### src/rtl/uart_pkg.sv
// Shared definitions for the UART transmit feeder: byte width, default sizing and FSM encoding.
`timescale 1ns/1ps
package uart_pkg;

    localparam int unsigned BYTE_W          = 8;
    localparam int unsigned DEPTH_DEF       = 16;
    localparam int unsigned ACK_TIMEOUT_DEF = 4096;

    typedef enum logic [1:0] {
        StIdle     = 2'd0,
        StSend     = 2'd1,
        StWaitDone = 2'd2
    } feeder_state_e;

endpackage

### src/rtl/byte_fifo.sv
// Byte FIFO with wrap-bit pointers; full/empty/level are decoded combinationally from the pointers.
`timescale 1ns/1ps
module byte_fifo
    import uart_pkg::*;
#(
    parameter int unsigned DEPTH = DEPTH_DEF,
    parameter int unsigned AW    = $clog2(DEPTH)
) (
    input  logic              clk_i,
    input  logic              rst_i,
    input  logic              wr_en_i,
    input  logic [BYTE_W-1:0] wr_data_i,
    input  logic              rd_en_i,
    output logic [BYTE_W-1:0] rd_data_o,
    output logic              full_o,
    output logic              empty_o,
    output logic [AW:0]       level_o
);

    logic [BYTE_W-1:0] mem_q [DEPTH];
    logic [AW:0]       wr_ptr_q, wr_ptr_d;
    logic [AW:0]       rd_ptr_q, rd_ptr_d;
    logic              push, pop;

    always_comb begin
        full_o  = (wr_ptr_q[AW] != rd_ptr_q[AW]) && (wr_ptr_q[AW-1:0] == rd_ptr_q[AW-1:0]);
        empty_o = (wr_ptr_q == rd_ptr_q);
        level_o = wr_ptr_q - rd_ptr_q;
        // Both decisions use pre-edge status, so a push while full is lost even alongside a pop.
        push     = wr_en_i && !full_o;
        pop      = rd_en_i && !empty_o;
        wr_ptr_d = push ? wr_ptr_q + (AW + 1)'(1) : wr_ptr_q;
        rd_ptr_d = pop  ? rd_ptr_q + (AW + 1)'(1) : rd_ptr_q;
        rd_data_o = mem_q[rd_ptr_q[AW-1:0]];
    end

    always_ff @(posedge clk_i or posedge rst_i) begin
        if (rst_i) begin
            wr_ptr_q <= '0;
            rd_ptr_q <= '0;
        end else begin
            wr_ptr_q <= wr_ptr_d;
            rd_ptr_q <= rd_ptr_d;
        end
    end

    always_ff @(posedge clk_i) begin
        if (push) begin
            mem_q[wr_ptr_q[AW-1:0]] <= wr_data_i;
        end
    end

endmodule

### src/rtl/uart_tx_feeder.sv
// Presents buffered bytes to a UART transmitter and holds each one until the transmitter goes busy.
`timescale 1ns/1ps
module uart_tx_feeder
    import uart_pkg::*;
#(
    parameter int unsigned DEPTH       = DEPTH_DEF,
    parameter int unsigned AW          = $clog2(DEPTH),
    parameter int unsigned ACK_TIMEOUT = ACK_TIMEOUT_DEF
) (
    input  logic              clk_i,
    input  logic              rst_i,
    input  logic              wr_en_i,
    input  logic [BYTE_W-1:0] wr_data_i,
    output logic              full_o,
    output logic              empty_o,
    output logic [AW:0]       level_o,
    output logic [BYTE_W-1:0] din_byte_o,
    output logic              din_rdy_o,
    input  logic              uart_ready_i,
    input  logic              clr_err_i,
    output logic              overflow_o,
    output logic              ack_err_o
);

    localparam int unsigned TW = (ACK_TIMEOUT > 1) ? $clog2(ACK_TIMEOUT) : 1;
    localparam logic [TW-1:0] TIMER_LAST = TW'(ACK_TIMEOUT - 1);

    feeder_state_e     state_q, state_d;
    logic [TW-1:0]     timer_q, timer_d;
    logic [BYTE_W-1:0] byte_q, byte_d;
    logic              rdy_q, rdy_d;
    logic              overflow_q, overflow_d;
    logic              ack_err_q, ack_err_d;
    logic              pop, timeout;
    logic              fifo_full, fifo_empty;
    logic [BYTE_W-1:0] fifo_rd_data;

    byte_fifo #(
        .DEPTH (DEPTH),
        .AW    (AW)
    ) u_fifo (
        .clk_i     (clk_i),
        .rst_i     (rst_i),
        .wr_en_i   (wr_en_i),
        .wr_data_i (wr_data_i),
        .rd_en_i   (pop),
        .rd_data_o (fifo_rd_data),
        .full_o    (fifo_full),
        .empty_o   (fifo_empty),
        .level_o   (level_o)
    );

    always_comb begin
        state_d = state_q;
        timer_d = timer_q;
        byte_d  = byte_q;
        rdy_d   = rdy_q;
        pop     = 1'b0;
        timeout = 1'b0;
        case (state_q)
            StIdle: begin
                if (!fifo_empty && uart_ready_i) begin
                    pop     = 1'b1;
                    byte_d  = fifo_rd_data;
                    rdy_d   = 1'b1;
                    timer_d = '0;
                    state_d = StSend;
                end
            end
            StSend: begin
                if (!uart_ready_i) begin
                    rdy_d   = 1'b0;
                    state_d = StWaitDone;
                end else if (timer_q == TIMER_LAST) begin
                    // Transmitter never took the byte; discard it rather than stall the stream.
                    rdy_d   = 1'b0;
                    timeout = 1'b1;
                    state_d = StIdle;
                end else begin
                    timer_d = timer_q + TW'(1);
                end
            end
            StWaitDone: begin
                if (uart_ready_i) begin
                    state_d = StIdle;
                end
            end
            default: begin
                rdy_d   = 1'b0;
                state_d = StIdle;
            end
        endcase
        // A new error event outranks a same-cycle clear.
        overflow_d = (overflow_q && !clr_err_i) || (wr_en_i && fifo_full);
        ack_err_d  = (ack_err_q && !clr_err_i) || timeout;
    end

    always_ff @(posedge clk_i or posedge rst_i) begin
        if (rst_i) begin
            state_q    <= StIdle;
            timer_q    <= '0;
            byte_q     <= '0;
            rdy_q      <= 1'b0;
            overflow_q <= 1'b0;
            ack_err_q  <= 1'b0;
        end else begin
            state_q    <= state_d;
            timer_q    <= timer_d;
            byte_q     <= byte_d;
            rdy_q      <= rdy_d;
            overflow_q <= overflow_d;
            ack_err_q  <= ack_err_d;
        end
    end

    assign full_o     = fifo_full;
    assign empty_o    = fifo_empty;
    assign din_byte_o = byte_q;
    assign din_rdy_o  = rdy_q;
    assign overflow_o = overflow_q;
    assign ack_err_o  = ack_err_q;

endmodule
### config.mk
export PLATFORM = asap7
export DESIGN_NAME = uart_tx_feeder
export DESIGN_NICKNAME = d
export VERILOG_FILES = /design/src/rtl/uart_pkg.sv /design/src/rtl/byte_fifo.sv /design/src/rtl/uart_tx_feeder.sv
export SDC_FILE = /design/constraint.sdc
export NUM_CORES = 1
export LEC_CHECK = 0
export ABC_AREA = 1
export BUFFER_PORTS_ARGS = -buffer_cell BUFx2_ASAP7_75t_R
export CORE_MARGIN = 1
export CORE_UTILIZATION = 57
export CORNER = BC
export CTS_CLUSTER_SIZE = 24
export DETAILED_ROUTE_END_ITERATION = 7
export PLACE_DENSITY = 0.83
export SLEW_MARGIN = 5
export SYNTH_ARGS = -nofsm -noshare
export SYNTH_HDL_FRONTEND = slang
export SYNTH_HIERARCHICAL = 1
export SYNTH_MINIMUM_KEEP_SIZE = 0
export SYNTH_SLANG_ARGS = --single-unit
### constraint.sdc
# times in ps, capacitances in fF
create_clock -name clk_i -period 300 [get_ports clk_i]
set_input_delay 60 -clock clk_i [delete_from_list [all_inputs] [get_ports clk_i]]
set_output_delay 60 -clock clk_i [all_outputs]
set_load 0.5 [all_outputs]
### asap7_excerpts/config.mk
# Some lines of asap7/config.mk
# A value set with ?= is a default, which the design's own settings replace.
export DONT_USE_CELLS          = *x1p*_ASAP7* *xp*_ASAP7*
export DONT_USE_CELLS          += SDF* ICG*
export PLACE_DENSITY ?= 0.60
export MIN_ROUTING_LAYER       ?= M2
export MIN_CLK_ROUTING_LAYER   ?= M4
export MAX_ROUTING_LAYER       ?= M7
### asap7_excerpts/tech.lef
# Some lines of asap7/lef/asap7_tech_1x_201209.lef
LAYER M2
  TYPE ROUTING ;
  DIRECTION HORIZONTAL ;
  WIDTH 0.018 ;
  PITCH 0.045 0.036 ;
END M2
LAYER M3
  TYPE ROUTING ;
  DIRECTION VERTICAL ;
  PITCH 0.036 ;
  WIDTH 0.018 ;
END M3
LAYER M4
  TYPE ROUTING ;
  DIRECTION HORIZONTAL ;
  PITCH 0.048 ;
  WIDTH 0.024 ;
END M4
LAYER M5
  TYPE ROUTING ;
  DIRECTION VERTICAL ;
  PITCH 0.048 ;
  WIDTH 0.024 ;
END M5
LAYER M6
  TYPE ROUTING ;
  DIRECTION HORIZONTAL ;
  PITCH 0.064 ;
  WIDTH 0.032 ;
END M6
LAYER M7
  TYPE ROUTING ;
  DIRECTION VERTICAL ;
  PITCH 0.064 ;
  WIDTH 0.032 ;
  TYPE ROUTING ;
  DIRECTION VERTICAL ;
END M7
# Some lines of asap7/lef/asap7sc7p5t_28_R_1x_220121a.lef
SITE asap7sc7p5t
  CLASS CORE ;
  SIZE 0.054 BY 0.270 ;
END asap7sc7p5t
### asap7_excerpts/setRC.tcl
# Some lines of asap7/setRC.tcl
# Resistance in kohm and capacitance in fF, per um of wire. Final timing uses extracted values instead.
set_layer_rc -layer M2 -resistance 4.62311E-02 -capacitance 1.84542E-01
set_layer_rc -layer M3 -resistance 3.63251E-02 -capacitance 1.53955E-01
set_layer_rc -layer M4 -resistance 2.03083E-02 -capacitance 1.89434E-01
set_layer_rc -layer M5 -resistance 1.93005E-02 -capacitance 1.71593E-01
set_layer_rc -layer M6 -resistance 1.18619E-02 -capacitance 1.76146E-01
set_layer_rc -layer M7 -resistance 1.25311E-02 -capacitance 1.47030E-01
set_wire_rc -signal -resistance 3.23151E-02 -capacitance 1.73323E-01
set_wire_rc -clock -resistance 5.13971E-02 -capacitance 1.44549E-01
### asap7_excerpts/cells.lib
/* Excerpt of the cell library that the flow read, with its values unchanged. Cells: for some kinds
   of gate, the type with the most instances after synthesis (run 1). Some cells of the worst setup
   path after layout (run 1) are included. Some of that path's arcs have their delay table, with
   only the index points near the path's slews and loads. Of an arc's conditions, only those that
   set its delay on the path are kept. Further tables are examples, with their first few index
   points only. Units and nominal conditions, the same in each file, are given once. Other cells,
   attributes and tables are omitted. */
/* asap7/lib/NLDM/asap7sc7p5t_INVBUF_RVT_FF_nldm_220122.lib.gz */
library (asap7sc7p5t_INVBUF_RVT_FF_nldm_211120) {
  delay_model : table_lookup;
  capacitive_load_unit (1,ff);
  leakage_power_unit : "1pW";
  time_unit : "1ps";
  voltage_unit : "1V";
  nom_temperature : 0;
  nom_voltage : 0.77;
  operating_conditions (PVT_0P77V_0C) {
    process : 1;
    temperature : 0;
    voltage : 0.77;
  }
  lu_table_template (delay_template_7x7_x1) {
    variable_1 : input_net_transition;
    variable_2 : total_output_net_capacitance;
  }
  cell (BUFx2_ASAP7_75t_R) {
    area : 0.0729;
    leakage_power () {
      value : 86.9786;
    }
    pin (Y) {
      direction : output;
      function : "A";
      max_capacitance : 92.16;
      timing () {
        related_pin : "A";
        timing_sense : positive_unate;
        timing_type : combinational;
        cell_rise (delay_template_7x7_x1) {
          index_1 ("5, 10");
          index_2 ("1.44, 2.88, 5.76");
          values ( \
            "12.833, 15.1458, 19.2469", \
            "14.375, 16.6819, 20.7855" \
          );
        }
      }
    }
    pin (A) {
      direction : input;
      capacitance : 0.577042;
      rise_capacitance : 0.577042;
      fall_capacitance : 0.576706;
    }
  }
  cell (BUFx3_ASAP7_75t_R) {
    area : 0.08748;
    pin (Y) {
      direction : output;
      function : "A";
      max_capacitance : 92.16;
      timing () {
        related_pin : "A";
        timing_sense : positive_unate;
        timing_type : combinational;
        cell_rise (delay_template_7x7_x1) {
          index_1 ("20, 40, 80");
          index_2 ("11.52, 23.04");
          values ( \
            "25.6585, 35.9459", \
            "29.4169, 39.6587", \
            "34.2457, 44.549" \
          );
        }
      }
    }
    pin (A) {
      direction : input;
      capacitance : 0.693513;
      rise_capacitance : 0.693366;
      fall_capacitance : 0.693513;
    }
  }
  cell (INVx1_ASAP7_75t_R) {
    area : 0.04374;
    leakage_power () {
      value : 32.6162;
    }
    pin (Y) {
      direction : output;
      function : "!A";
      max_capacitance : 46.08;
    }
    pin (A) {
      direction : input;
      capacitance : 0.683716;
      rise_capacitance : 0.683678;
      fall_capacitance : 0.683716;
    }
  }
}
/* asap7/lib/NLDM/asap7sc7p5t_OA_RVT_FF_nldm_211120.lib.gz */
library (asap7sc7p5t_OA_RVT_FF_nldm_211120) {
  lu_table_template (delay_template_7x7_x1) {
    variable_1 : input_net_transition;
    variable_2 : total_output_net_capacitance;
  }
  cell (OA21x2_ASAP7_75t_R) {
    area : 0.10206;
    pin (Y) {
      direction : output;
      function : "(A1 * B) + (A2 * B)";
      max_capacitance : 92.16;
      timing () {
        related_pin : "A2";
        timing_sense : positive_unate;
        timing_type : combinational;
        cell_rise (delay_template_7x7_x1) {
          index_1 ("10, 20");
          index_2 ("1.44, 2.88, 5.76");
          values ( \
            "16.5926, 19.1316, 23.4977", \
            "19.3188, 21.8512, 26.2193" \
          );
        }
      }
    }
    pin (A1) {
      direction : input;
      capacitance : 0.618357;
      rise_capacitance : 0.61012;
      fall_capacitance : 0.618357;
    }
    pin (A2) {
      direction : input;
      capacitance : 0.64849;
      rise_capacitance : 0.64849;
      fall_capacitance : 0.648421;
    }
    pin (B) {
      direction : input;
      capacitance : 0.636321;
      rise_capacitance : 0.636321;
      fall_capacitance : 0.629252;
    }
  }
  cell (OAI21x1_ASAP7_75t_R) {
    area : 0.11664;
    leakage_power () {
      value : 91.5746;
    }
    pin (Y) {
      direction : output;
      function : "(!A1 * !A2) + (!B)";
      max_capacitance : 46.08;
    }
    pin (A1) {
      direction : input;
      capacitance : 1.23921;
      rise_capacitance : 1.23921;
      fall_capacitance : 1.22492;
    }
    pin (A2) {
      direction : input;
      capacitance : 1.07892;
      rise_capacitance : 1.07761;
      fall_capacitance : 1.07892;
    }
    pin (B) {
      direction : input;
      capacitance : 1.37889;
      rise_capacitance : 1.37827;
      fall_capacitance : 1.37889;
    }
  }
}
/* asap7/lib/NLDM/asap7sc7p5t_SIMPLE_RVT_FF_nldm_211120.lib.gz */
library (asap7sc7p5t_SIMPLE_RVT_FF_nldm_250407) {
  lu_table_template (delay_template_7x7) {
    variable_1 : input_net_transition;
    variable_2 : total_output_net_capacitance;
  }
  cell (NAND2x1_ASAP7_75t_R) {
    area : 0.08748;
    cell_leakage_power : 73.0228;
    leakage_power () {
      value : 73.0228;
    }
    pin (Y) {
      direction : output;
      function : "(!A) + (!B)";
      max_capacitance : 46.08;
      timing () {
        related_pin : "A";
        timing_sense : negative_unate;
        timing_type : combinational;
        cell_rise (delay_template_7x7) {
          index_1 ("5, 10, 20");
          index_2 ("1.44, 2.88, 5.76");
          values ( \
            "9.7572, 13.6493, 21.2951", \
            "11.4082, 15.3268, 23.0008", \
            "14.6909, 18.764, 26.4519" \
          );
        }
      }
    }
    pin (A) {
      direction : input;
      capacitance : 1.07898;
      rise_capacitance : 1.07898;
      fall_capacitance : 1.04531;
    }
    pin (B) {
      direction : input;
      capacitance : 1.08055;
      rise_capacitance : 1.07894;
      fall_capacitance : 1.08055;
    }
  }
  cell (XNOR2x2_ASAP7_75t_R) {
    area : 0.16038;
    pin (Y) {
      direction : output;
      function : "(A * B) + (!A * !B)";
      max_capacitance : 92.16;
      timing () {
        related_pin : "B";
        timing_sense : negative_unate;
        timing_type : combinational;
        when : "!A";
        cell_fall (delay_template_7x7) {
          index_1 ("20, 40");
          index_2 ("1.44, 2.88, 5.76");
          values ( \
            "27.6704, 30.2613, 34.5213", \
            "30.3133, 32.8804, 37.1038" \
          );
        }
      }
    }
    pin (A) {
      direction : input;
      capacitance : 1.08224;
      rise_capacitance : 1.07583;
      fall_capacitance : 1.08224;
    }
    pin (B) {
      direction : input;
      capacitance : 1.01434;
      rise_capacitance : 1.01434;
      fall_capacitance : 0.918217;
    }
  }
  cell (XOR2x2_ASAP7_75t_R) {
    area : 0.16038;
    pin (Y) {
      direction : output;
      function : "(A * !B) + (!A * B)";
      max_capacitance : 92.16;
      timing () {
        related_pin : "A";
        timing_sense : non_unate;
        timing_type : combinational;
        cell_rise (delay_template_7x7) {
          index_1 ("5, 10");
          index_2 ("1.44, 2.88, 5.76");
          values ( \
            "23.4709, 26.0977, 30.5693", \
            "24.9618, 27.5928, 32.0635" \
          );
        }
      }
    }
    pin (A) {
      direction : input;
      capacitance : 0.995826;
      rise_capacitance : 0.918719;
      fall_capacitance : 0.995826;
    }
    pin (B) {
      direction : input;
      capacitance : 1.08174;
      rise_capacitance : 1.08174;
      fall_capacitance : 1.0752;
    }
  }
}
/* asap7/lib/NLDM/asap7sc7p5t_SEQ_RVT_FF_nldm_220123.lib */
library (asap7sc7p5t_SEQ_RVT_FF_nldm_220123) {
  lu_table_template (delay_template_7x7) {
    variable_1 : input_net_transition;
    variable_2 : total_output_net_capacitance;
  }
  power_lut_template (passive_power_template_7x1) {
    variable_1 : input_transition_time;
  }
  cell (DFFASRHQNx1_ASAP7_75t_R) {
    area : 0.37908;
    pin (QN) {
      direction : output;
      function : "IQN";
      max_capacitance : 46.08;
      timing () {
        related_pin : "CLK";
        timing_sense : non_unate;
        timing_type : rising_edge;
        cell_rise (delay_template_7x7) {
          index_1 ("10, 20");
          index_2 ("1.44, 2.88");
          values ( \
            "42.001, 47.8334", \
            "44.7092, 50.5411" \
          );
        }
      }
    }
    pin (CLK) {
      direction : input;
      capacitance : 0.503152;
      rise_capacitance : 0.503152;
      fall_capacitance : 0.502958;
    }
    pin (D) {
      direction : input;
      capacitance : 0.623429;
      rise_capacitance : 0.623429;
      fall_capacitance : 0.620511;
    }
    pin (RESETN) {
      direction : input;
      capacitance : 0.802909;
      rise_capacitance : 0.802909;
      fall_capacitance : 0.800303;
    }
    pin (SETN) {
      direction : input;
      capacitance : 1.16446;
      rise_capacitance : 1.16211;
      fall_capacitance : 1.16446;
    }
    ff (IQN,IQNN) {
      clear : "!SETN";
      clocked_on : "CLK";
      next_state : "!D";
      preset : "!RESETN";
    }
  }
  cell (DFFHQNx1_ASAP7_75t_R) {
    area : 0.2916;
    leakage_power () {
      value : 150.698;
    }
    pin (QN) {
      direction : output;
      function : "IQN";
      max_capacitance : 46.08;
    }
    pin (CLK) {
      direction : input;
      capacitance : 0.52201;
      rise_capacitance : 0.517449;
      fall_capacitance : 0.52201;
      internal_power () {
        when : "(!D * !QN)";
        fall_power (passive_power_template_7x1) {
          index_1 ("5, 10, 20");
          values ( \
            "0.729938, 0.724046, 0.718802" \
          );
        }
      }
    }
    pin (D) {
      direction : input;
      capacitance : 0.62135;
      rise_capacitance : 0.62135;
      fall_capacitance : 0.619256;
    }
    ff (IQN,IQNN) {
      clocked_on : "CLK";
      next_state : "!D";
    }
  }
}
# Cells and area after synthesis (run 1), for the excerpt's cell types
[synth_cells_by_type]
columns = ["lib_cell", "n", "area_um2"]
rows = [
  ["OAI21x1", 232, 27.060],
  ["INVx1", 187, 8.179],
  ["NAND2x1", 160, 13.997],
  ["DFFHQNx1", 128, 37.325],
  ["OA21x2", 68, 6.940],
  ["BUFx2", 61, 4.447],
  ["DFFASRHQNx1", 35, 13.268],
  ["BUFx3", 14, 1.225],
  ["XOR2x2", 12, 1.925],
  ["XNOR2x2", 7, 1.123],
  ["types not in the excerpt (18)", 290, 38.185],
  ["total", 1194, 153.673],
]

# Worst setup path after layout (run 1), arc by arc
# Loads are pin plus wire capacitance. Wire resistance can move a delay away from a plain table lookup.
[layout_launch]
path_kind = "register to output"
launch_clk_at_ps = 62.3
[layout_path_arcs]
columns = ["lib_cell", "arc", "edge_in_out", "input_wire_delay_ps", "in_slew_ps", "fanout", "output_load_fF", "cell_delay_ps", "t_out_ps"]
rows = [
  ["DFFASRHQNx1", "CLK to QN", "rise to rise", 0.0, 12.9, 2, 1.93, 44.7, 107.0],
  ["BUFx3", "A to Y", "rise to rise", 0.1, 21.7, 13, 12.69, 25.2, 132.3],
  ["XNOR2x2", "B to Y", "rise to fall", 3.4, 32.5, 1, 1.32, 29.1, 164.7],
  ["NAND2x1", "A to Y", "fall to rise", 0.1, 8.6, 2, 1.93, 12.2, 177.1],
  ["OA21x2", "A2 to Y", "rise to rise", 0.1, 16.7, 1, 1.16, 17.9, 195.1],
  ["XOR2x2", "A to Y", "rise to rise", 0.1, 7.8, 1, 0.79, 23.1, 218.4],
  ["BUFx2", "A to Y", "rise to rise", 0.1, 7.2, 1, 0.96, 12.7, 231.2],
]
[layout_path_end]
arrival_ps = 231.3
required_ps = 240.0
path_slack_ps = 8.7

==> flow_metrics.py, run 1 <==
metrics = {
    "drt": {
        "ant_nets": 0,
        "route.top_layer_used": "M5",
        "routed-wl-m4_um": 253,
        "dr.pass1.iters": 4,
        "wl_m2_mm": 1.13,
        "post-route-drc-count": 0,
        "avgRoutedWirePerCell_um": 2.12,
        "viasPerCell": 7.25,
        "num_vias": 9858,
        "drtIter0Drc": 229,
        "finalWirelength_mm": 2.88,
        "wl_m3_mm": 1.47,
    },
    "floorplanning": {
        "io_pins": 31,
        "core-area_um2": 265,
        "die_area_um2": 339,
        "rows": 60,
        "die_h_um": 18.4,
        "dieWidth_um": 18.4,
        "start_util": 0.580,
    },
    "sta": {
        "rsz0062_at_grt": "no",
        "min_period_over_period": 0.971,
        "fin_crit_ps": 291,
        "report.final.slew_viol_count": 0,
        "worst_pin_slew_ps": 152,
        "fin_ws_ps": 8.70,
        "finalSetupViolations": 0,
        "skew_ps": 5.56,
        "max_freq_mhz": 3430,
        "relSlewSlack": 0.526,
        "hold_viol": 0,
        "whs_ps": 3.89,
        "finalSetupTns_ps": 0,
    },
    "power_and_ir_drop": {
        "p_per_area_nw_per_um2": 33100,
        "p_comb_frac": 0.542,
        "p_seq_frac": 0.283,
        "ir_drop_uv": 16900,
        "clkPwrFrac": 0.175,
        "switching_share": 0.424,
        "leakage_nw": 92.8,
        "power_mw": 5.43,
        "switchingPower_mw": 2.30,
        "internal_power_mw": 3.13,
    },
    "clocking": {
        "cts-buffers-inserted": 17,
        "postCtsHoldBufs": 0,
        "clock-sinks": 163,
        "cts_root_buffer": "BUFx4",
        "h-tree-depth": 4,
        "clk_latency_ps": 65,
        "clk_path_buf_depth": 2,
        "cts.clk_slew.worst_paths_ps": 13,
        "cts_tree": "done",
    },
    "placement": {
        "place_area_um2": 156,
        "dp_slack_ps": 38.6,
        "place_inst": 1318,
        "place_congestion": 0.564,
        "io_buffers": 30,
        "dp_hpwl_mm": 1.94,
    },
    "layout": {
        "seqCellArea_um2": 50.6,
        "antenna_cells": 0,
        "multi_input_area_um2": 86.0,
        "final_cell_area_um2": 164,
        "fin_util": 0.619,
        "area_delta_synth_final_pct": 6.84,
        "instances_no_fill": 1360,
        "drive_gt1_frac": 0.187,
        "final_nets": 1242,
        "fillers": 1298,
    },
    "grt": {
        "grt_start_max_net_pins": 60,
        "grt_pass1_vias": 8883,
        "grt_pass1_wl_mm": 4.54,
        "grt_use_total": 0.103,
        "grt_overflow": 0,
    },
    "yosys": {
        "ys_types": 28,
        "syn_inst": 1194,
        "synth.area.top_cells": "DFFHQNx1 24%, OAI21x1 18%, NAND3x1 14%, NAND2x1 9.1%, DFFASRHQNx1 8.6%",
        "yosysWarnings": 33,
        "yosysSeqAreaShare": 0.329,
        "yosysTopAreaCell": "DFFHQNx1",
        "ys_seq_elements": 163,
        "synth_area_um2": 154,
        "netlist.area_leader.share": 0.243,
        "synth_area_per_cell_um2": 0.129,
    },
    "setup_path": {
        "end_kind": "output port",
        "arrival_ps": 231,
        "cp_max_fo": 13,
        "worst-setup-path-type": "reg2out",
        "crit_required_ps": 240,
        "cp-start-kind": "flip-flop",
    },
    "job": {
        "cap_violations": 0,
    },
    "min_path": {
        "hold_path_class": "in2reg",
    },
    "status": {
        "status": "completed",
    },
}
synthesized netlist by cell type:
cell,instances
NOR3x1,2
FAx1,2
NAND2x2,5
NAND3x1,130
AO21x1,12
INVx2,4
DFFASRHQNx1,35
NOR2x2,3
OR4x1,3
NAND2x1,160
TIEHIx1,2
AO22x1,1
BUFx3,14
XNOR2x2,7
BUFx12f,1
DFFHQNx1,128
AND2x2,19
MAJx2,1
INVx1,187
BUFx5,1
XOR2x2,12
OAI21x1,232
BUFx2,61
OA21x2,68
AOI21x1,45
AND3x1,15
BUFx6f,18
NOR2x1,26
area by class of cell:
type	instances	area share
clock buffer	24	0.0360
clock inverter	8	0.00613
timing repair buffer	76	0.0438
sequential	163	0.308
multi-input combinational	743	0.524
inverter	191	0.0518
tap	120	0.0213
tie	35	0.00932
worst paths after layout:
check                                    from                 end  slack (ps)  depth (start not counted)
max                        u_fifo/wr_ptr_q[3]          level_o[4]           9                          6
min                                 clr_err_i           ack_err_o           4                          2
max reg2reg                u_fifo/rd_ptr_q[0]          timer_q[2]           9                         12
min reg2reg                         din_rdy_o           din_rdy_o          39                          1
max in group asynchronous               rst_i          state_q[0]         236                          2
min in group asynchronous               rst_i  u_fifo/wr_ptr_q[3]          11                          2
critical path, cell delays in order, from the launching register on:
cell	delay, ps
DFFASRHQNx1	45
BUFx3	25
XNOR2x2	29
NAND2x1	12
OA21x2	18
XOR2x2	23
BUFx2	13
power groups by stage:
| stage | combinational, mW | sequential, mW | clock, mW |
|---|---|---|---|
| global route | 3.06 | 1.55 | 0.973 |
| finish | 2.95 | 1.54 | 0.948 |
| CTS | 2.91 | 1.54 | 0.950 |
| detailed placement | 2.86 | 1.57 | 0 |
| floorplan | 2.59 | 1.56 | 0 |
| global placement | 2.84 | 1.56 | 0 |
timing repair:
item	in CTS	in global routing
endpoints found under the setup margin	3	3
cloned	1	0
pin swaps	2	3
setup buffers	5	4
resized for setup	7	4
endpoints found under the hold margin	0	0
cell usage in the layout (no fill, tap or decap), drive strengths merged, types with 2 or more instances in the layout:
| cell type | instances |
|---|---|
| NOR2 | 29 |
| INV | 198 |
| FA | 2 |
| TIEHI | 35 |
| BUF | 100 |
| XNOR2 | 7 |
| DFFHQN | 128 |
| DFFASRHQN | 35 |
| OA21 | 68 |
| AO21 | 12 |
| AND3 | 15 |
| NAND3 | 130 |
| AOI21 | 45 |
| NAND2 | 165 |
| NOR3 | 2 |
| OAI21 | 232 |
| AND2 | 19 |
| OR4 | 3 |
| XOR2 | 12 |
sequential cells by signal, indices dropped and copies added, names as in the netlist:
| register | count |
|---|---|
| u_fifo/mem_q | 128 |
| timer_q | 12 |
| din_byte_o | 8 |
| u_fifo/rd_ptr_q | 5 |
| u_fifo/wr_ptr_q | 5 |
| state_q | 2 |
| ack_err_o | 1 |
| din_rdy_o | 1 |
| overflow_o | 1 |
kinds of logic after synthesis:
logic type	synth area share
other	0.000569
buffers and inverters	0.111
and+or+nand+nor	0.273
DFF	0.329
adders and majority gates	0.00351
AOI/OAI and AO/OA	0.263
xor gates and xnor gates	0.0198
routing by layer:
layer,track usage,vias to the layer above
M1,-,3846
M2,0.258,5456
M3,0.209,531
M4,0.0159,25
M5,0.0194,0
M6,0,0
M7,0,-
No activity file was read; power rests on OpenSTA's default activity.
==> run 2: changes to the inputs <==
==> constraint.sdc (replaced) <==
# times in ps, capacitances in fF
create_clock -name clk_i -period 300 [get_ports clk_i]
set_input_delay 45 -clock clk_i [delete_from_list [all_inputs] [get_ports clk_i]]
set_output_delay 45 -clock clk_i [all_outputs]
set_load 0.5 [all_outputs]
==> flow_metrics.py, run 2 (synthesis results as in run 1) <==
metrics = {
    "power_and_ir_drop": {
        "switching_share": 0.431,
        "p_seq_frac": 0.290,
        "ir_drop_uv": 15900,
        "p_per_area_nw_per_um2": 32500,
        "p_comb_frac": 0.550,
        "clkPwrFrac": 0.160,
        "leakage_nw": 91.6,
        "switchingPower_mw": 2.29,
        "power_mw": 5.31,
        "internal_power_mw": 3.02,
    },
    "setup_path": {
        "cp-start-kind": "flip-flop",
        "r2r_cells": 11,
        "r2r_start": "u_fifo/rd_ptr_q[0]",
        "crit_required_ps": 255,
        "worst-setup-path-type": "reg2out",
        "crit_start": "u_fifo/rd_ptr_q[2]",
        "arrival_ps": 245,
        "end_kind": "output port",
        "cp_max_fo": 20,
    },
    "floorplanning": {
        "rows": 60,
        "io_pins": 31,
        "die_h_um": 18.4,
        "die_area_um2": 339,
        "start_util": 0.580,
        "dieWidth_um": 18.4,
        "core-area_um2": 265,
    },
    "drt": {
        "wl_m2_mm": 1.13,
        "num_vias": 9933,
        "finalWirelength_mm": 2.90,
        "ant_nets": 0,
        "viasPerCell": 7.31,
        "wl_m3_mm": 1.46,
        "dr.pass1.iters": 4,
        "avgRoutedWirePerCell_um": 2.14,
        "post-route-drc-count": 0,
        "routed-wl-m4_um": 281,
        "drtIter0Drc": 223,
    },
    "layout": {
        "antenna_cells": 0,
        "drive_gt1_frac": 0.185,
        "fin_util": 0.615,
        "layout_commonest_cell": "OAI21x1",
        "area_delta_synth_final_pct": 6.16,
        "largest_reg_flops": 128,
        "final_nets": 1241,
        "layout_common_cells": "232 x OAI21x1, 184 x INVx1, 160 x NAND2x1",
    },
    "sta": {
        "rsz0062_at_grt": "no",
        "min_period_over_period": 0.966,
        "relSlewSlack": 0.498,
        "skew_ps": 4.60,
        "fin_crit_ps": 290,
        "finalSetupTns_ps": 0,
        "whs_ps": 7.07,
        "max_freq_mhz": 3450,
        "hold_viol": 0,
        "worst_pin_slew_ps": 161,
        "report.final.slew_viol_count": 0,
        "finalSetupViolations": 0,
    },
    "grt": {
        "grt_start_max_net_pins": 61,
        "grt_use_total": 0.105,
        "grt_pass1_vias": 8988,
        "grt_overflow": 0,
        "grt_pass1_wl_mm": 4.64,
    },
    "min_path": {
        "hp-start": "uart_ready_i",
        "hold_depth": 3,
        "hold_path_class": "in2reg",
    },
    "placement": {
        "dp_hpwl_mm": 1.95,
        "place_congestion": 0.579,
        "io_buffers": 30,
    },
    "status": {
        "status": "completed",
    },
    "clocking": {
        "cts_root_buffer": "BUFx4",
        "cts.clk_slew.worst_paths_ps": 13,
        "clk_latency_ps": 65,
        "clk_path_buf_depth": 2,
        "cts_tree": "done",
        "cts-buffers-inserted": 17,
        "h-tree-depth": 4,
        "clock-sinks": 163,
    },
    "job": {
        "cap_violations": 0,
    },
}
[run 2: worst paths after layout]
path	end	slack (ps)
worst max-delay path	level_o[4]	10
worst min-delay path	state_q[1]	7
worst max register to register	timer_q[2]	22
worst min register to register	din_rdy_o	39
max in group asynchronous	timer_q[1]	239
min in group asynchronous	u_fifo/rd_ptr_q[2]	8
[run 2: power groups by stage]
stage / clock [mW] / combinational [mW] / sequential (mW)
detailed placement: 0 / 2.86 / 1.57
CTS: 0.853 / 2.90 / 1.54
finish: 0.850 / 2.92 / 1.54
global route: 0.879 / 3.04 / 1.55
global placement: 0 / 2.84 / 1.56
floorplan: 0 / 2.59 / 1.56
[run 2: final cells by class]
| type | count | area [um2] |
|---|---|---|
| clock buffer | 22 | 4.94 |
| clock inverter | 10 | 1.20 |
| fill | 1246 | 102 |
| inverter | 191 | 8.46 |
| multi-input combinational | 743 | 85.9 |
| sequential | 163 | 50.6 |
| tap | 120 | 3.50 |
| tie | 35 | 1.53 |
| timing repair buffer | 75 | 7.01 |
[run 2: timing repair]
item,4_1_cts,5_1_grt
hold endpoints to repair,12,0
setup buffers,1,3
endpoints found under the setup margin,3,3
pin swaps,1,2
gates resized for setup,3,3
gates cloned,1,0
hold buffers,4,0
[run 2: through the flow]
stage | cell area, um2 | setup WS [ps] | cells
after CTS | 163 | 2.64 | 1356
after global placement | 156 | 44.3 | 1318
after detailed placement | 156 | 39.8 | 1318
after global routing | 163 | 1.61 | 1359
after floorplan | 155 | 3.43 | 1227
final | 163 | 10.3 | 1359
[run 2: worst max-delay path, cell delays in order (launching register included)]
cell and delay (ps):
DFFASRHQNx1 50, BUFx4f 30, NAND2x1 19, MAJx2 20, OA21x2 16, XOR2x2 23
BUFx2 13
[run 2: routing by layer]
metal	part of all wire	vias to the layer above	GRT usage
M1	-	3843	-
M2	0.39	5491	0.267
M3	0.50	568	0.210
M4	0.097	27	0.0194
M5	0.0093	2	0.0164
M6	0	2	0.000181
M7	0.00069	-	0.000827
==> run 3: changes to the inputs <==
--- a/config.mk
+++ b/config.mk
@@ -5,14 +5,14 @@
 export SDC_FILE = /design/constraint.sdc
 export NUM_CORES = 1
 export LEC_CHECK = 0
-export ABC_AREA = 1
+export ABC_AREA = 0
 export BUFFER_PORTS_ARGS = -buffer_cell BUFx2_ASAP7_75t_R
 export CORE_MARGIN = 1
-export CORE_UTILIZATION = 57
+export CORE_UTILIZATION = 56
 export CORNER = BC
 export CTS_CLUSTER_SIZE = 24
 export DETAILED_ROUTE_END_ITERATION = 7
-export PLACE_DENSITY = 0.83
+export PLACE_DENSITY = 0.82
 export SLEW_MARGIN = 5
 export SYNTH_ARGS = -nofsm -noshare
 export SYNTH_HDL_FRONTEND = slang
==> flow_metrics.py, run 3 <==
metrics = {
    "yosys": {
        "synth_area_um2": 115,
        "yosysTopAreaCell": "DFFHQNx1",
        "ys_types": 40,
        "ys_seq_elements": 163,
        "synth-async-reset-ratio": 0.215,
        "netlist.area_leader.share": 0.324,
        "synth_ff_type": "DFFHQNx1",
        "synth.area.top_cells": "DFFHQNx1 32%, DFFASRHQNx1 12%, AO21x1 9.1%, NOR2x1 8.0%, NAND2x1 6.8%",
        "yosysMostFrequentCell": "DFFHQNx1",
        "synth_area_per_cell_um2": 0.133,
        "syn_inst": 868,
        "yosysWarnings": 33,
        "yosysSeqAreaShare": 0.439,
        "synth_commonest_cells": "128 x DFFHQNx1, 120 x AO21x1, 106 x NOR2x1",
    },
    "sta": {
        "relSlewSlack": 0.456,
        "worst_pin_slew_ps": 174,
        "min_period_over_period": 0.974,
        "fin_ws_ps": 7.73,
        "fin_crit_ps": 292,
        "max_freq_mhz": 3420,
        "finalSetupViolations": 0,
        "report.final.slew_viol_count": 0,
        "hold_viol": 0,
        "skew_ps": 4.42,
    },
    "layout": {
        "antenna_cells": 0,
        "final_cell_area_um2": 125,
        "layout_common_cells": "128 x DFFHQNx1, 120 x AO21x1, 106 x NOR2x1",
        "final_nets": 930,
        "largest_reg_flops": 128,
        "layout_commonest_cell": "DFFHQNx1",
        "area_delta_synth_final_pct": 8.24,
        "drive_gt1_frac": 0.270,
    },
    "floorplanning": {
        "io_pins": 31,
        "die_area_um2": 267,
        "rows": 52,
        "core-area_um2": 201,
        "dieWidth_um": 16.4,
        "die_h_um": 16.4,
        "start_util": 0.574,
    },
    "setup_path": {
        "cp_max_fo": 7,
        "path_cells": "BUFx3 -> AND2x2 -> FAx1 -> MAJx2 -> MAJx2 -> XNOR2x2 -> BUFx2",
        "crit_path_frequent_cell": "MAJx2",
        "r2r_cells": 8,
        "crit_slowest_cell": "DFFASRHQNx1",
        "arrival_ps": 247,
        "crit_family": "adder cells",
        "max_stage_delay_ps": 44,
        "worst-setup-path-type": "reg2out",
        "crit_required_ps": 255,
        "end_kind": "output port",
        "reg2reg_slack_ps": 13,
        "cp_num_buf_inv": 2,
        "timing.rr.end": "din_byte_o[4]",
        "r2r_start": "u_fifo/rd_ptr_q[0]",
        "cp-start-kind": "flip-flop",
    },
    "drt": {
        "post-route-drc-count": 0,
        "num_vias": 7500,
        "routed-wl-m4_um": 177,
        "wl_m3_mm": 1.06,
        "ant_nets": 0,
        "finalWirelength_mm": 2.11,
        "drtIter0Drc": 176,
        "wl_m2_um": 841,
        "avgRoutedWirePerCell_um": 2.04,
        "viasPerCell": 7.27,
        "dr.pass1.iters": 4,
    },
    "power_and_ir_drop": {
        "p_per_area_nw_per_um2": 39700,
        "leakage_nw": 73.8,
        "ir_drop_uv": 12100,
        "power_mw": 4.96,
    },
    "placement": {
        "dp_slack_ps": 31.1,
        "dp_hpwl_mm": 1.38,
        "place_congestion": 0.560,
        "io_buffers": 30,
        "place_area_um2": 118,
    },
    "clocking": {
        "cts-buffers-inserted": 17,
        "clk_latency_ps": 62,
        "clock-sinks": 163,
        "h-tree-depth": 4,
        "cts_root_buffer": "BUFx4",
        "cts.clk_slew.worst_paths_ps": 14,
        "clk_path_buf_depth": 2,
        "cts_tree": "done",
    },
    "min_path": {
        "min_to": "state_q[1]",
        "hold_path_class": "in2reg",
        "hp-start": "uart_ready_i",
        "hold_depth": 3,
    },
    "grt": {
        "grtUsagem3": 0.196,
        "grt_pass1_wl_mm": 3.32,
        "top_usage_layer": "M2",
        "grt_pass1_vias": 6702,
        "grt_use_total": 0.0974,
        "use_m2": 0.237,
        "grt_overflow": 0,
        "grt_start_max_net_pins": 90,
        "use_m4": 0.0247,
    },
    "job": {
        "cap_violations": 0,
    },
    "status": {
        "status": "completed",
    },
}
[run 3: changes by cell type in the layout (fill, tap and decap cells not counted), sizes merged, moves of 11 or more]
| cell | previous run | this run |
|---|---|---|
| OR2 | 0 | 12 |
| AOI21 | 45 | 11 |
| OAI21 | 232 | 9 |
| AO32 | 0 | 16 |
| AND4 | 0 | 11 |
| NAND2 | 165 | 89 |
| NAND3 | 130 | 1 |
| OA211 | 0 | 37 |
| NOR2 | 29 | 106 |
| AO21 | 12 | 123 |
| OR3 | 0 | 15 |
| INV | 200 | 76 |
[run 3: stage by stage]
step	hold WS [ps]	instances	utilization	setup TNS (ps)
2_1_floorplan	37.0	901	-	0
3_3_place_gp	38.0	991	0.588	0
3_5_place_dp	38.4	991	0.588	0
4_1_cts	4.31	1028	0.619	0
5_1_grt	2.73	1032	0.621	-0.436
6_report	4.72	1032	0.621	0
[run 3: cells by family after synthesis]
group                      share of synthesized area
and+or+nand+nor                                0.220
other                                       0.000759
xor gates and xnor gates                      0.0279
DFF                                            0.439
AOI/OAI and AO/OA                              0.224
buffers and inverters                         0.0826
adders and majority gates                    0.00582
[run 3: worst min-delay path, delay by kind of cell]
kind,cells,cell delay (ps)
buf+inv,2,25
simple gates,1,9
[run 3: routing by layer]
metal  vias up  share of wire
M1        2949              -
M7           -              0
M2        4124           0.40
M6           0              0
M3         404           0.50
M4          23          0.084
M5           0          0.012
[run 3: report_power, final]
part / internal, mW / switching [mW]
combinational: 1.25 / 1.02
clock: 0.524 / 0.316
sequential: 1.54 / 0.307
total: 3.32 / 1.65
[run 3: what timing repair did]
item	in CTS	in global routing
resized for setup	1	1
endpoints found under the hold margin	12	0
pin swaps	2	2
hold buffers	4	0
gates cloned	0	0
setup buffers	1	4
endpoints found under the setup margin	2	5
[run 3: final cells by class]
| cell class | instances | area [um2] |
|---|---|---|
| Tie cell | 35 | 1.53 |
| Fill cell | 962 | 76.1 |
| Sequential cell | 163 | 50.6 |
| Clock buffer | 27 | 5.55 |
| Multi-Input combinational cell | 563 | 55.2 |
| Inverter | 71 | 3.16 |
| Timing Repair Buffer | 64 | 5.39 |
| Tap cell | 104 | 3.03 |
| Clock inverter | 5 | 0.365 |
[run 3: how the worst max path moves through the flow]
stage,cells past startpoint,endpoint,start,slack [ps]
3_5_place_dp,10,timer_q[5],u_fifo/rd_ptr_q[2],31
3_3_place_gp,10,timer_q[5],u_fifo/rd_ptr_q[2],37
4_1_cts,5,full_o,u_fifo/rd_ptr_q[2],0.4
6_report,7,level_o[4],u_fifo/wr_ptr_q[0],8
2_1_floorplan,10,u_fifo/rd_ptr_q[4],u_fifo/wr_ptr_q[1],17
5_1_grt,7,level_o[4],u_fifo/wr_ptr_q[0],-0.4
